--- config.mk ---
export PLATFORM = ihp-sg13g2
export DESIGN_NAME = l1i_refill_ctrl
export DESIGN_NICKNAME = d
export VERILOG_FILES = /design/src/rtl/l1i_refill_ctrl.sv
export SDC_FILE = /design/constraint.sdc
export NUM_CORES = 1
export LEC_CHECK = 0
export ABC_AREA = 1
export BUFFER_PORTS_ARGS = -buffer_cell sg13g2_buf_2
export CORE_MARGIN = 20
export CORE_UTILIZATION = 45
export DETAILED_ROUTE_END_ITERATION = 8
export GPL_ROUTABILITY_DRIVEN = 0
export PLACE_DENSITY = 0.87
export SLEW_MARGIN = 15
export SYNTH_ARGS = -nofsm -noshare
export SYNTH_HDL_FRONTEND = slang
export SYNTH_SLANG_ARGS = --single-unit
--- constraint.sdc ---
create_clock -name clk_i -period 1.55 [get_ports clk_i]
set_clock_uncertainty 0.1 [all_clocks]
set_input_delay 0.2325 -clock clk_i [delete_from_list [all_inputs] [get_ports clk_i]]
set_output_delay 0.2325 -clock clk_i [all_outputs]
set_load 0.1 [all_outputs]
--- src/rtl/l1i_refill_ctrl.sv ---
// L2-side refill controller for the L1 instruction cache: looks up a fetch,
// refills the missing (or straddled next) block from L2 and retries the lookup.
module l1i_refill_ctrl #(
    parameter int BLOCK_SIZE     = 128,
    parameter int TAG_SIZE       = 9,
    parameter int IDX_SIZE       = 6,
    parameter int WORD_SIZE      = 2,
    parameter int OFFSET_SIZE    = 2,
    parameter int TIMEOUT_CYCLES = 255
) (
    input  logic                                                     clk_i,
    input  logic                                                     rst_i,
    input  logic                                                     cpu_req_i,
    input  logic [TAG_SIZE+IDX_SIZE+WORD_SIZE+OFFSET_SIZE-1:0]       cpu_addr_i,
    output logic                                                     cpu_done_o,
    output logic                                                     cpu_err_o,
    output logic                                                     busy_o,
    output logic                                                     l1_read_o,
    output logic                                                     l1_write_o,
    output logic                                                     l1_write_next_o,
    output logic [TAG_SIZE+IDX_SIZE+WORD_SIZE+OFFSET_SIZE-1:0]       l1_addr_o,
    output logic [BLOCK_SIZE-1:0]                                    l1_data_o,
    input  logic                                                     l1_hit_i,
    input  logic                                                     l1_miss_next_i,
    output logic                                                     l2_req_o,
    output logic [TAG_SIZE+IDX_SIZE-1:0]                             l2_addr_o,
    input  logic                                                     l2_ack_i,
    input  logic [BLOCK_SIZE-1:0]                                    l2_data_i
);

    localparam int ADDR_W = TAG_SIZE + IDX_SIZE + WORD_SIZE + OFFSET_SIZE;
    localparam int BLK_W  = TAG_SIZE + IDX_SIZE;
    localparam logic [7:0]       TMO_LAST = 8'(TIMEOUT_CYCLES - 1);
    localparam logic [1:0]       RETRY_MAX = 2'd2;
    localparam logic [BLK_W-1:0] BLK_ONE = {{(BLK_W-1){1'b0}}, 1'b1};

    typedef enum logic [2:0] {
        S_IDLE  = 3'd0,
        S_READ  = 3'd1,
        S_CHECK = 3'd2,
        S_REQ   = 3'd3,
        S_FILL  = 3'd4,
        S_DONE  = 3'd5
    } state_t;

    state_t                  state_q;
    logic [ADDR_W-1:0]       addr_q;
    logic [BLK_W-1:0]        l2_addr_q;
    logic [BLOCK_SIZE-1:0]   data_q;
    logic                    next_q;
    logic [1:0]              retry_q;
    logic [7:0]              tmo_q;
    logic                    read_q;
    logic                    write_q;
    logic                    write_next_q;
    logic                    l2_req_q;
    logic                    done_q;
    logic                    err_q;
    logic                    busy_q;
    logic [BLK_W-1:0]        blk_d;
    logic [BLK_W-1:0]        blk_next_d;

    // Block address of the latched request and its successor (wraps at the top).
    always_comb begin
        blk_d      = addr_q[ADDR_W-1 -: BLK_W];
        blk_next_d = blk_d + BLK_ONE;
    end

    // Control FSM; every output is a register updated on the state transition.
    always_ff @(posedge clk_i) begin
        if (rst_i) begin
            state_q      <= S_IDLE;
            addr_q       <= '0;
            l2_addr_q    <= '0;
            data_q       <= '0;
            next_q       <= 1'b0;
            retry_q      <= 2'd0;
            tmo_q        <= 8'd0;
            read_q       <= 1'b0;
            write_q      <= 1'b0;
            write_next_q <= 1'b0;
            l2_req_q     <= 1'b0;
            done_q       <= 1'b0;
            err_q        <= 1'b0;
            busy_q       <= 1'b0;
        end else begin
            done_q <= 1'b0;
            err_q  <= 1'b0;
            case (state_q)
                S_IDLE: begin
                    if (cpu_req_i) begin
                        addr_q  <= cpu_addr_i;
                        retry_q <= 2'd0;
                        read_q  <= 1'b1;
                        busy_q  <= 1'b1;
                        state_q <= S_READ;
                    end else begin
                        state_q <= S_IDLE;
                    end
                end
                S_READ: begin
                    state_q <= S_CHECK;
                end
                S_CHECK: begin
                    // A straddling fetch needs the next block even when this one hits.
                    if (l1_miss_next_i || !l1_hit_i) begin
                        read_q <= 1'b0;
                        if (retry_q == RETRY_MAX) begin
                            err_q   <= 1'b1;
                            busy_q  <= 1'b0;
                            state_q <= S_IDLE;
                        end else begin
                            next_q    <= l1_miss_next_i;
                            l2_addr_q <= l1_miss_next_i ? blk_next_d : blk_d;
                            l2_req_q  <= 1'b1;
                            tmo_q     <= 8'd0;
                            state_q   <= S_REQ;
                        end
                    end else begin
                        done_q  <= 1'b1;
                        state_q <= S_DONE;
                    end
                end
                S_REQ: begin
                    if (l2_ack_i) begin
                        data_q       <= l2_data_i;
                        l2_req_q     <= 1'b0;
                        write_q      <= 1'b1;
                        write_next_q <= next_q;
                        read_q       <= next_q;
                        state_q      <= S_FILL;
                    end else if (tmo_q == TMO_LAST) begin
                        tmo_q    <= tmo_q + 8'd1;
                        l2_req_q <= 1'b0;
                        err_q    <= 1'b1;
                        busy_q   <= 1'b0;
                        state_q  <= S_IDLE;
                    end else begin
                        tmo_q <= tmo_q + 8'd1;
                    end
                end
                S_FILL: begin
                    write_q      <= 1'b0;
                    write_next_q <= 1'b0;
                    read_q       <= 1'b1;
                    retry_q      <= retry_q + 2'd1;
                    state_q      <= S_READ;
                end
                S_DONE: begin
                    read_q  <= 1'b0;
                    busy_q  <= 1'b0;
                    state_q <= S_IDLE;
                end
                default: begin
                    read_q       <= 1'b0;
                    write_q      <= 1'b0;
                    write_next_q <= 1'b0;
                    l2_req_q     <= 1'b0;
                    busy_q       <= 1'b0;
                    state_q      <= S_IDLE;
                end
            endcase
        end
    end

    assign cpu_done_o      = done_q;
    assign cpu_err_o       = err_q;
    assign busy_o          = busy_q;
    assign l1_read_o       = read_q;
    assign l1_write_o      = write_q;
    assign l1_write_next_o = write_next_q;
    assign l1_addr_o       = addr_q;
    assign l1_data_o       = data_q;
    assign l2_req_o        = l2_req_q;
    assign l2_addr_o       = l2_addr_q;

endmodule

==> metrics.txt <==
register area=8970 um^2; num rows=46; Area Overhead vs Synth=61.4%; synth warn=1; top_reg_cell synth=dfrbpq_1; Metal4 WL post-DR=4780 um; DR vias=8982; pwr/cell area=698 nW/um^2; diode count=0; Slew @ Worst Pin=0.241 ns; Metal2 wire length=24500 um; Slew headroom=90.4%; Hold WS=0.0815 ns; clock tree buffer depth=3; number of tap instances=0; Metal3 Routed Length=17400 um; Worst-Skew Late Latency=0.37 ns; Peak VDD IR=10600 uV; FF+latch count, synth=183; maximum fanout along the worst path=3; fin crit period=1.50 ns; routed len/inst=28.8 um; RSZ-0062 raised after global routing=true; Filler Cell Count=1166; Final Util=74.9%; Die Area=47900 um^2; drt pass-1 iters=5; R2R cell count=10; fin. max-slew vios=0; max-fanout violation count=1; # IOs=322; sequential share of the synthesized area=62.2%; final worst-path cycle share=96.5%; CP Data Arrival Time=1.65 ns; vias in the first global route=8844; Worst Setup End Kind=flop; Max Freq=669 MHz; Placed Cells incl. Taps=1411; Critical Path RT=1.70 ns; Initial DRC Count=696; CTS tree=built; # nets final=1767; Die Y=219 um; largest area contributor in the netlist=dfrbpq_1; TritonCTS Buffers=49; Port Buf Inserts=321; critical path class=reg2reg; top-count cell post-synth=dfrbpq_1; root buf cell=buf_8; syn_area_per_cell=16.7 um^2; status=finished, violations left; vias per cell=5.54; Post-Syn Area=14400 um^2; total gr overflow=0; Detail Route Antenna Nets=0; final setup fails=0; ranking of synthesized cells by area=dfrbpq_1 (62%), a21oi_1 (11%), o21ai_1 (11%); Startpoint Class=flop; static leakage=721 nW; largest net degree at the start of global routing=17; GRT Util Overall=12.7%; initial core utilization=46.4%; HPWL after DPL=29500 um; post-layout instance count excluding filler cells=1622; H-tree levels=5; Routed Wire Length=46700 um; core area=31000 um^2; first-pass GRT wire length=67900 um; proportion of layout cells with a drive suffix above 1=27.1%; top cell type's share of synthesized area=62.2%; Post-synth top cells=dfrbpq_1 (183), a21oi_1 (177), inv_1 (172); clk sink count=183; total of max-cap violations=0; HP Class=in2reg; Hold Vio Cnt, Final=0; number of library cell types mapped by synthesis=23; multi-input logic area=4120 um^2; initial antenna violation count=0; DRC errors left=0; hold depth=4; Clock transition at path regs=0.03 ns; cells after synthesis=862; Chip Width=219 um; failing checks=fanout limit
worst max-delay path: stages, from the launching register on:
cell and delay, ns:
dfrbpq_2 0.19, inv_1 0.08, nor3_2 0.13, nand4_1 0.16, nor3_2 0.12, nand3_1 0.13
nor3_2 0.14, buf_2 0.11, nand4_1 0.08, nor2b_2 0.10, nor2b_1 0.04
flip-flops by register name (all words and copies together), names as in the netlist:
name and cells:
l2_req_o 1, cpu_err_o 1, busy_o 1, l2_addr_o 15
next_q 1, l1_addr_o 19, l1_data_o 128, tmo_q 8
l1_read_o 1, retry_q 2, l1_write_next_o 1, l1_write_o 1
cpu_done_o 1, state_q 3
cell usage in the layout (no fill, tap or decap), types with 5 or more instances in the layout:
master	netlist	layout
dlygate4sd3_1	0	148
nand2_1	18	18
xnor2_1	10	10
nand3_1	5	5
dfrbpq_2	0	5
buf_16	0	16
tiehi	1	183
dfrbpq_1	183	178
buf_2	0	355
buf_8	0	41
nor2b_1	7	6
o21ai_1	170	170
a21oi_1	177	175
nor3_1	11	10
nor2_1	33	28
buf_1	56	62
nor2_2	1	6
inv_1	172	179
power breakdown:
part           switching (mW)  internal (mW)  total (mW)
Clock                    1.57           3.09        4.66
Combinational            2.96           1.11        4.07
Sequential              0.284           7.21        7.49
metal layers:
layer   GRT usage, %  share of wire (%)  vias to the layer above
Metal4          1.88                 10                        0
Metal3          16.6                 37                      524
Metal2          34.6                 52                     4186
Metal1             -                  -                     4272
Metal5             0                  0                        -
final cells by class:
type,count,area share [%]
inverter,173,4.07
sequential,183,38.6
multi-input combinational,449,17.7
clock inverter,9,0.211
tie,183,5.71
clock buffer,50,6.50
timing repair buffer,575,27.2
logic make-up after synthesis:
kind of cell | synth area share [%]
AOI/OAI and AO/OA | 21.9
xor gates and xnor gates | 1.11
buffers and inverters | 9.37
DFF | 62.2
other | 0.0504
and+or+nand+nor | 5.30
stage by stage:
stage	area, um^2	TNS [ns]	total power [mW]	setup slack, ns
after floorplan	15700	-0.611	10.2	-0.237
after global placement	19100	0	11.1	0.0383
after detailed placement	19100	-0.933	11.2	-0.0814
after CTS	23100	0	16.0	0.00124
after global routing	23200	-0.0931	16.7	-0.0379
final	23200	0	16.2	0.0547
repair_timing:
item                                    in CTS  in global routing
cloned                                       0                  0
setup buffers                                0                  4
hold buffers                               148                  0
gates resized for setup                      1                 37
endpoints found under the hold margin      151                  0
endpoints found under the setup margin      63                134
pin swaps                                    0                  5
path summary, 6_finish.rpt:
check        slack, ns             to    startpoint
min               0.08       tmo_q[0]      l2_ack_i
min reg2reg       0.20       tmo_q[7]      tmo_q[7]
max               0.05  l2_addr_o[14]  l1_addr_o[6]
max reg2reg       0.05  l2_addr_o[14]  l1_addr_o[6]
Power figures use the tool's default switching activity.
